<file path="src/rtl/uart_tx_ctrl_pkg.sv">
// Shared definitions for the UART transmit path: tx_mux select codes,
// sequencer state encoding and the state-to-select mapping.
package uart_tx_ctrl_pkg;

   localparam logic [1:0] SEL_START  = 2'b00;
   localparam logic [1:0] SEL_DATA   = 2'b01;
   localparam logic [1:0] SEL_PARITY = 2'b10;
   localparam logic [1:0] SEL_STOP   = 2'b11;

   typedef enum logic [2:0] {
      ST_IDLE   = 3'd0,
      ST_START  = 3'd1,
      ST_DATA   = 3'd2,
      ST_PARITY = 3'd3,
      ST_STOP   = 3'd4
   } tx_state_e;

   // IDLE and STOP share the mark level, so both map to the stop select.
   function automatic logic [1:0] sel_of(input tx_state_e st);
      case (st)
         ST_START:  return SEL_START;
         ST_DATA:   return SEL_DATA;
         ST_PARITY: return SEL_PARITY;
         default:   return SEL_STOP;
      endcase
   endfunction

endpackage

</file>
<file path="src/rtl/uart_baud_cnt.sv">
// Bit-time counter: counts 0..CLKS_PER_BIT-1 while enabled and flags the
// terminal count; wraps to zero on the tick so each bit restarts cleanly.
module uart_baud_cnt #(
   parameter int CLKS_PER_BIT = 16
) (
   input  logic clk,
   input  logic rst,
   input  logic clr,
   input  logic en,
   output logic tick
);

   localparam int CW = (CLKS_PER_BIT > 1) ? $clog2(CLKS_PER_BIT) : 1;
   localparam logic [CW-1:0] TERM = CW'(CLKS_PER_BIT - 1);

   logic [CW-1:0] cnt_q;
   logic [CW-1:0] cnt_d;

   assign tick = en && (cnt_q == TERM);

   always_comb begin
      cnt_d = cnt_q;
      if (clr || tick) begin
         cnt_d = '0;
      end else if (en) begin
         cnt_d = cnt_q + CW'(1);
      end
   end

   always_ff @(posedge clk or posedge rst) begin
      if (rst) begin
         cnt_q <= '0;
      end else begin
         cnt_q <= cnt_d;
      end
   end

endmodule

</file>
<file path="src/rtl/uart_tx_ctrl.sv">
// UART transmit sequencer: accepts a byte on a valid/ready handshake and
// drives the tx_mux selects, data bit and parity bit for start/data/parity/stop.
module uart_tx_ctrl
   import uart_tx_ctrl_pkg::*;
#(
   parameter int CLKS_PER_BIT = 16,
   parameter bit PARITY_EN    = 1'b1,
   parameter bit PARITY_ODD   = 1'b0
) (
   input  logic       clk,
   input  logic       rst,
   input  logic       tx_valid,
   input  logic [7:0] tx_data,
   output logic       tx_ready,
   output logic       tx_done,
   output logic       data_bit,
   output logic       parity_bit,
   output logic       s0,
   output logic       s1
);

   tx_state_e  state_q, state_d;
   logic [7:0] shift_q, shift_d;
   logic [2:0] bit_idx_q, bit_idx_d;
   logic       parity_q, parity_d;
   logic       data_bit_q, data_bit_d;
   logic [1:0] sel_q, sel_d;
   logic       tx_ready_q, tx_ready_d;
   logic       tx_done_q, tx_done_d;

   logic baud_tick;

   // Counter sits at zero throughout IDLE, so every state entry starts a full bit time.
   uart_baud_cnt #(
      .CLKS_PER_BIT(CLKS_PER_BIT)
   ) u_baud_cnt (
      .clk (clk),
      .rst (rst),
      .clr (state_q == ST_IDLE),
      .en  (state_q != ST_IDLE),
      .tick(baud_tick)
   );

   always_comb begin
      state_d    = state_q;
      shift_d    = shift_q;
      bit_idx_d  = bit_idx_q;
      parity_d   = parity_q;
      data_bit_d = data_bit_q;
      tx_done_d  = 1'b0;

      case (state_q)
         ST_IDLE: begin
            if (tx_valid && tx_ready_q) begin
               state_d   = ST_START;
               shift_d   = tx_data;
               bit_idx_d = 3'd0;
               parity_d  = (^tx_data) ^ PARITY_ODD;
            end
         end
         ST_START: begin
            if (baud_tick) state_d = ST_DATA;
         end
         ST_DATA: begin
            if (baud_tick) begin
               shift_d = {1'b0, shift_q[7:1]};
               if (bit_idx_q == 3'd7) begin
                  bit_idx_d = 3'd0;
                  state_d   = PARITY_EN ? ST_PARITY : ST_STOP;
               end else begin
                  bit_idx_d = bit_idx_q + 3'd1;
               end
            end
         end
         ST_PARITY: begin
            if (baud_tick) state_d = ST_STOP;
         end
         ST_STOP: begin
            if (baud_tick) begin
               state_d   = ST_IDLE;
               tx_done_d = 1'b1;
            end
         end
         default: state_d = ST_IDLE;
      endcase

      // Outputs are decoded from the next state so they register in step with it.
      sel_d      = sel_of(state_d);
      tx_ready_d = (state_d == ST_IDLE);
      if (state_d == ST_DATA) data_bit_d = shift_d[0];
   end

   always_ff @(posedge clk or posedge rst) begin
      if (rst) begin
         state_q    <= ST_IDLE;
         shift_q    <= 8'h00;
         bit_idx_q  <= 3'd0;
         parity_q   <= 1'b0;
         data_bit_q <= 1'b1;
         sel_q      <= SEL_STOP;
         tx_ready_q <= 1'b1;
         tx_done_q  <= 1'b0;
      end else begin
         state_q    <= state_d;
         shift_q    <= shift_d;
         bit_idx_q  <= bit_idx_d;
         parity_q   <= parity_d;
         data_bit_q <= data_bit_d;
         sel_q      <= sel_d;
         tx_ready_q <= tx_ready_d;
         tx_done_q  <= tx_done_d;
      end
   end

   assign tx_ready   = tx_ready_q;
   assign tx_done    = tx_done_q;
   assign data_bit   = data_bit_q;
   assign parity_bit = parity_q;
   assign s0         = sel_q[0];
   assign s1         = sel_q[1];

endmodule

</file>
<file path="config.mk">
export PLATFORM = ihp-sg13g2
export DESIGN_NAME = uart_tx_ctrl
export DESIGN_NICKNAME = d
export VERILOG_FILES = /design/src/rtl/uart_tx_ctrl_pkg.sv /design/src/rtl/uart_baud_cnt.sv /design/src/rtl/uart_tx_ctrl.sv
export SDC_FILE = /design/constraint.sdc
export NUM_CORES = 1
export LEC_CHECK = 0
export BUFFER_PORTS_ARGS = -buffer_cell sg13g2_buf_2
export CAP_MARGIN = 20
export CORE_ASPECT_RATIO = 1.2
export CORE_MARGIN = 25
export CORE_UTILIZATION = 33
export DETAILED_ROUTE_END_ITERATION = 16
export PLACE_DENSITY = 0.52
export SYNTH_ARGS = -nofsm -noshare
export SYNTH_HDL_FRONTEND = slang
export SYNTH_HIERARCHICAL = 1
export SYNTH_SLANG_ARGS = --single-unit
</file>
<file path="constraint.sdc">
create_clock -name clk -period 1.5 [get_ports clk]
set_input_delay 0.075 -clock clk [delete_from_list [all_inputs] [get_ports clk]]
set_output_delay 0.075 -clock clk [all_outputs]
set_load 0.005 [all_outputs]
</file>
==> key figures, run 1 <==
Worst setup path
  – Worst reg2reg path depth: 8
  – Critical R2R Capture: data_bit
  – WP buf/inv: 0
  – Worst path arrival time: ~1400 ps
  – Setup crit end kind: register
  – Cell chain of the critical path: nor2_2 > nand2b_2 > nand3_1 > nor2_2 > nor2b_1 > a22oi_1 > a221oi_1 > mux2_1
  – CP required: 1580 ps
  – R2R setup slack: 140 ps
  – Crit path largest cell delay: ~230 ps
  – Worst path most repeated cell: nor2_2
  – CP Max Fanout: 7
  – Worst r2r src: state_q[1]
  – Slowest CP cell: dfrbpq_1
  – Top Family by Delay on Critical Path: simple AND/OR/NAND/NOR gates
  – Crit start category: register
  – Critical path type: reg2reg

Drt
  – DRT iter0 DRCs: 43
  – Drt wl/cell: 24.0 um
  – Final wirelength: ~3.5 mm
  – ANT nets after route: 0
  – Via density: around 5.9
  – Pre-antenna DRT Iters: 3
  – DR vias: 872
  – DRC: 0

Timing
  – Slew Viols, Final: 0
  – Setup violators final: 0
  – Slew @ Worst Pin: 242 ps
  – Clock Skew: just under 4 ps
  – F_max: between 0.7 and 0.8 GHz
  – Relative slew slack: between 90% and 100%
  – Max-fanout violation count: 0
  – Min cycle time layout: 1360 ps
  – Setup TNS: 0 ps
  – Period utilization: between 90% and 100%
  – Hold Vio Cnt, Final: 0
  – Final worst slack: 138 ps
  – Min Hold Slack: ~52 ps

Cells and area
  – Area growth syn-to-layout: 9.90%
  – Layout Cells excl Fill: approximately 150
  – Fillcell total: approximately 420
  – Nets: between 150 and 200
  – Ant. Diodes: 0
  – Ratio of cells with drive above 1 in the final layout: between 20% and 30%

Die
  – FP Rows: 23
  – IO Count: 17
  – DIE WIDTH: roughly 120 um
  – Die Footprint: ~17000 um^2
  – Core box area: 6380 um^2
  – Well Taps: 0
  – Initial core utilization: between 30% and 40%
  – Die Height: roughly 140 um

Place
  – Placed Cells: between 100 and 150
  – Final HPWL from detailed placement: roughly 2.8 mm
  – Setup WS pre-CTS: about 60 ps
  – IO buf count: 16
  – Final Wtd Congestion: ~0.48

Hold path
  – Hold Startpoint: tx_data[7]
  – Worst Hold Path Cells: 3
  – HP Class: in2reg
  – Worst Hold Path EP: shift_q[7]

Power and ir drop
  – Post-layout total power: 1.93 mW
  – Sw Ratio: approximately 22%
  – Clock network power share: 13.3%
  – P_int: between 1.5 and 2 mW
  – Flop pwr share: approximately two thirds
  – Combinational power share: approximately 20%
  – Power Dens Cells: 812 nW/um^2
  – Leakage: between 200 and 300 nW
  – IR drop worst, VDD: ~4.8 mV
  – Net load switching power: about 0.42 mW

Global route
  – Busiest grt layer: Metal2
  – Vias in the first global route: 899
  – Metal2 usage: roughly 8%
  – Initial antenna violation count: 0
  – Grt Metal4 use: 0%
  – First-pass GRT wire length: between 5 and 6 mm
  – Total track usage: under 10%
  – Metal3 Track Usage GR: 4.64%
  – Largest net degree at the start of global routing: 9
  – Global route overflow: 0

CTS
  – Clock-pin slew on the worst setup and hold paths: 50 ps
  – # clock sinks: 24
  – CTS root buf: buf_4
  – H-tree depth: 2
  – Worst-Skew Late Latency: between 150 and 200 ps
  – TritonCTS Buffers: 5
  – Clock buffer depth: 2
  – CTS tree: built
  – Hold-fix buffers, CTS: 0

Run status
  – Outcome: finished, final reports clean

Yosys
  – Post-Syn Area per Cell: ~18 um^2
  – Syn Inst Count: about 120
  – Seq/Total Area, Yosys: between 50% and 60%
  – Predominant post-synthesis flop cell: dfrbpq_1
  – Synth cell types: 27
  – Synthesized cell area: roughly 2200 um^2
  – Post-synthesis net count: approximately 130
  – Yosys warnings: 4
  – Number of synthesized register bits: 24

Flow run
  – Max-Cap Viols: 0
## synthesized netlist by cell type (all sizes together) (2+ instances only)
cell | instances | share of area [%]
nor4 | 3 | 2.0
xnor2 | 9 | 6.0
a22oi | 7 | 3.5
nor2 | 11 | 4.0
or2 | 2 | 0.92
nand4 | 2 | 1.0
nand2 | 7 | 2.3
nor3 | 2 | 0.84
nand3 | 4 | 1.7
dfrbpq | 24 | 54
nor2b | 5 | 2.1
inv | 18 | 4.8
o21ai | 11 | 4.6
xor2 | 4 | 2.7
buf | 3 | 3.3
nand2b | 3 | 1.8
a21oi | 2 | 0.84
## worst max path at each step
stage	start	to	slack [ps]	cells after the start
6_report	state_q[1]	data_bit	140	8
4_1_cts	state_q[1]	data_bit	50	8
5_1_grt	state_q[1]	data_bit	-5	8
2_1_floorplan	state_q[2]	bit_idx_q[0]	160	8
3_3_place_gp	state_q[1]	data_bit	110	8
3_5_place_dp	state_q[1]	data_bit	60	8
## stage by stage
step / utilization (%) / area (um^2)
floorplan: - / 2160
global placement: 35.9 / 2300
detailed placement: 35.9 / 2300
CTS: 37.1 / 2370
global route: 37.2 / 2380
finish: 37.2 / 2380
## power by group through the flow
stage | Sequential (mW) | Clock, mW | Combinational, mW
final | 1.29 | 0.257 | 0.385
after global routing | 1.31 | 0.295 | 0.442
after CTS | 1.29 | 0.268 | 0.390
after detailed placement | 1.30 | 0 | 0.386
after global placement | 1.30 | 0 | 0.382
after floorplan | 1.28 | 0 | 0.279
## routing by layer
metal	routed length (um)	share of wire, %	vias up
Metal1	-	-	477
Metal2	1990	56	385
Metal3	1530	43	10
Metal4	24	0.68	0
Metal5	0	0	-
## layout by cell type (no fill, tap or decap), drive strengths merged
master and count:
a21oi 2, a221oi 1, a22oi 7, and2 1, and3 1, buf 29, dfrbpq 24, inv 18
mux2 1, nand2 7, nand2b 3, nand3 4, nand3b 1, nand4 2, nor2 11, nor2b 5
nor3 2, nor4 3, o21ai 11, or2 2, xnor2 9, xor2 4
## tightest hold or removal path: cells and delay by family
kind            cells  cell delay (ps)
simple gates        1               30
buf+inv             1               60
compound gates      1               40
## repair_timing
action | in CTS | in global routing
setup buffers | 0 | 0
gates resized for setup | 0 | 2
endpoints found under the setup margin | 0 | 12
## sequential cells by signal (all words and copies together), names as in the netlist
name / count
state_q: 3
parity_bit: 1
shift_q: 8
sel_q: 2
tx_ready: 1
tx_done: 1
u_baud_cnt/cnt_q: 4
bit_idx_q: 3
data_bit: 1
## cell type report
| class | count | area, um^2 | area share (%) |
|---|---|---|---|
| clock buffers | 5 | 72.6 | 3.05 |
| inverters | 18 | 103 | 4.35 |
| multi-input cells | 77 | 822 | 34.6 |
| flip-flops and latches | 24 | 1180 | 49.5 |
| repair buffers | 24 | 203 | 8.55 |
## cells by family (layout without fill, tap and decap cells)
kind of cell / after synthesis / in the layout / share of synthesized area (%)
AND/OR/NAND/NOR: 42 / 42 / 18.4
flip-flops: 24 / 24 / 54.4
AO/OA/AOI/OAI: 21 / 21 / 9.64
buffers and inverters: 21 / 47 / 8.05
XOR/XNOR: 13 / 13 / 8.73
multiplexers: 1 / 1 / 0.839
(Power assumes the default switching activity.)
==> inputs of run 2 (changes only) <==
- CORE_UTILIZATION: 33 -> 40
- GPL_TIMING_DRIVEN: default -> 0
- PLACE_DENSITY: 0.52 -> 0.61
==> run 2 against run 1 <==
  * Critical path depth is 2 higher
  * Global-route usage is 0.26 points higher
  * Sequential power hardly changed
  * Critical endpoint is now shift_q[7]
  * First-iteration DRC count is 7.0% higher
  * Fmax is 0.22% higher
  * Largest cell class unchanged
  * Combinational power is 3% higher
==> key figures, run 2 (synthesis results as in run 1) <==
Power and ir drop
  – Flop pwr share: 66.5%
  – Combinational power share: between 20% and 30%
  – P_int: between 1.5 and 2 mW
  – IR drop worst, VDD: 7.71 mV
  – Leakage: around 170 nW
  – Sw Ratio: between 20% and 30%
  – Post-layout total power: slightly below 2 mW
  – Power Dens Cells: a little under 800 nW/um^2
  – Net load switching power: 0.421 mW
  – Clock network power share: between 10% and 20%

Worst setup path
  – Worst path arrival time: 1440 ps
  – CP startpoint: state_q[2]
  – CP required: 1580 ps
  – Setup crit end kind: register
  – R2R setup slack: around 140 ps
  – Worst r2r src: state_q[2]
  – Critical path type: reg2reg
  – CP Max Fanout: 8
  – Worst reg2reg path depth: 10
  – Crit start category: register
  – Setup crit end: shift_q[7]
  – Critical R2R Capture: shift_q[7]

Drt
  – Pre-antenna DRT Iters: 4
  – ANT nets after route: 0
  – DR vias: just under 900
  – DRT iter0 DRCs: between 40 and 50
  – Routed Metal4 length: between 50 and 60 um
  – Metal3 WL: ~1.5 mm
  – Drt wl/cell: between 20 and 25 um
  – DRC: 0
  – Via density: roughly 5.8
  – Metal2 WL: 2.01 mm
  – Final wirelength: ~3.5 mm

Timing
  – Setup violators final: 0
  – Unrepaired setup endpoints after global routing: no
  – Slew Viols, Final: 0
  – Relative slew slack: 90.8%
  – Period utilization: between 90% and 100%
  – Clock Skew: around 3.5 ps
  – Slew @ Worst Pin: 230 ps
  – Max-fanout violation count: 0
  – F_max: 0.736 GHz
  – Hold Vio Cnt, Final: 0
  – Min cycle time layout: around 1400 ps
  – Min Hold Slack: ~61 ps

Hold path
  – HP Class: in2reg

Cells and area
  – Ant. Diodes: 0
  – Most frequent cells in the layout: 23 x dfrbpq_1, 17 x inv_1, 17 x buf_2, 11 x o21ai_1
  – Core Util, Final: around half
  – Top Registers: shift_q x8, u_baud_cnt/cnt_q x4
  – Post-Layout Inst Area: about 2500 um^2
  – Ratio of cells with drive above 1 in the final layout: 23.4%
  – Biggest register: shift_q
  – Max FFs per register: 8
  – Nets: roughly 170
  – Area growth syn-to-layout: 14.4%
  – Commonest non-fill, non-tap cell in the layout: dfrbpq_1

Global route
  – Global route overflow: 0
  – Total track usage: under 10%
  – Vias in the first global route: about 870
  – Largest net degree at the start of global routing: 9
  – Initial antenna violation count: 0
  – First-pass GRT wire length: between 5 and 6 mm

Place
  – IO buf count: 16
  – Final Wtd Congestion: around 0.5
  – Cell Area, Placed: 2350 um^2
  – Final HPWL from detailed placement: between 2 and 3 mm

Run status
  – Outcome: finished, final reports clean

Die
  – Well Taps: 0
  – IO Count: 17
  – FP Rows: 20
  – DIE WIDTH: around 120 um
  – Core box area: roughly 5000 um^2
  – Die Height: ~130 um
  – Initial core utilization: ~43%
  – Die Footprint: between 15000 and 20000 um^2

CTS
  – # clock sinks: 24
  – CTS tree: built
  – TritonCTS Buffers: 5
  – Worst-Skew Late Latency: around 200 ps
  – CTS root buf: buf_4
  – Clock buffer depth: 2
  – Hold-fix buffers, CTS: 0
  – Clock-pin slew on the worst setup and hold paths: approximately 40 ps
  – H-tree depth: 2

Flow run
  – Max-Cap Viols: 0
==> run 2: cell count changes in the layout (fill, tap and decap cells not counted), sizes merged <==
cell  before  now
buf       29   35
==> run 2: power by group through the flow <==
stage	clock network, mW	logic, mW	registers (mW)
2_1_floorplan	0	0.279	1.28
3_3_place_gp	0	0.372	1.30
3_5_place_dp	0	0.385	1.30
4_1_cts	0.267	0.397	1.29
5_1_grt	0.283	0.446	1.31
6_report	0.257	0.395	1.29
==> run 2: worst min path at each step <==
stage                      end  cells after the start  startpoint
floorplan           shift_q[7]                      2  tx_data[7]
global placement    shift_q[7]                      3  tx_data[7]
detailed placement  shift_q[7]                      3  tx_data[7]
CTS                 shift_q[7]                      3  tx_data[7]
global route        shift_q[7]                      3  tx_data[7]
finish              shift_q[7]                      3  tx_data[7]
==> run 2: layout make-up <==
| cell class | count | area (um^2) |
|---|---|---|
| fill | 296 | 2530 |
| sequential | 24 | 1180 |
| multi-input combinational | 77 | 816 |
| timing repair buffer | 27 | 234 |
| inverter | 18 | 103 |
| clock buffer | 5 | 72.6 |
| buffer | 3 | 70.8 |
==> run 2: routing by layer <==
metal / share of wire [%] / track usage (%)
Metal5: 0 / 0
Metal2: 57 / 8.79
Metal3: 42 / 4.93
Metal4: 1.5 / 0
==> run 2: timing repair <==
item / 4_1_cts / 5_1_grt
pin swaps: 3 / 2
setup buffers: 4 / 1
resized for setup: 2 / 3
endpoints found under the setup margin: 15 / 14
==> run 2: worst max-delay path: stages, from the launching register on <==
cell and delay [ps]:
dfrbpq_1 180, buf_2 110, nand2b_2 100, nand3_1 110, nor2_2 150, nand2b_1 140
nor2_2 80, buf_4 130, or2_1 100, buf_8 90, o21ai_1 50
==> run 2: through the flow <==
step	setup TNS, ps	worst slack [ps]	cells
6_report	0	141	154
5_1_grt	0	27.1	154
4_1_cts	0	23.7	153
3_5_place_dp	-2230	-231	144
3_3_place_gp	-742	-87.7	138
2_1_floorplan	0	160	122
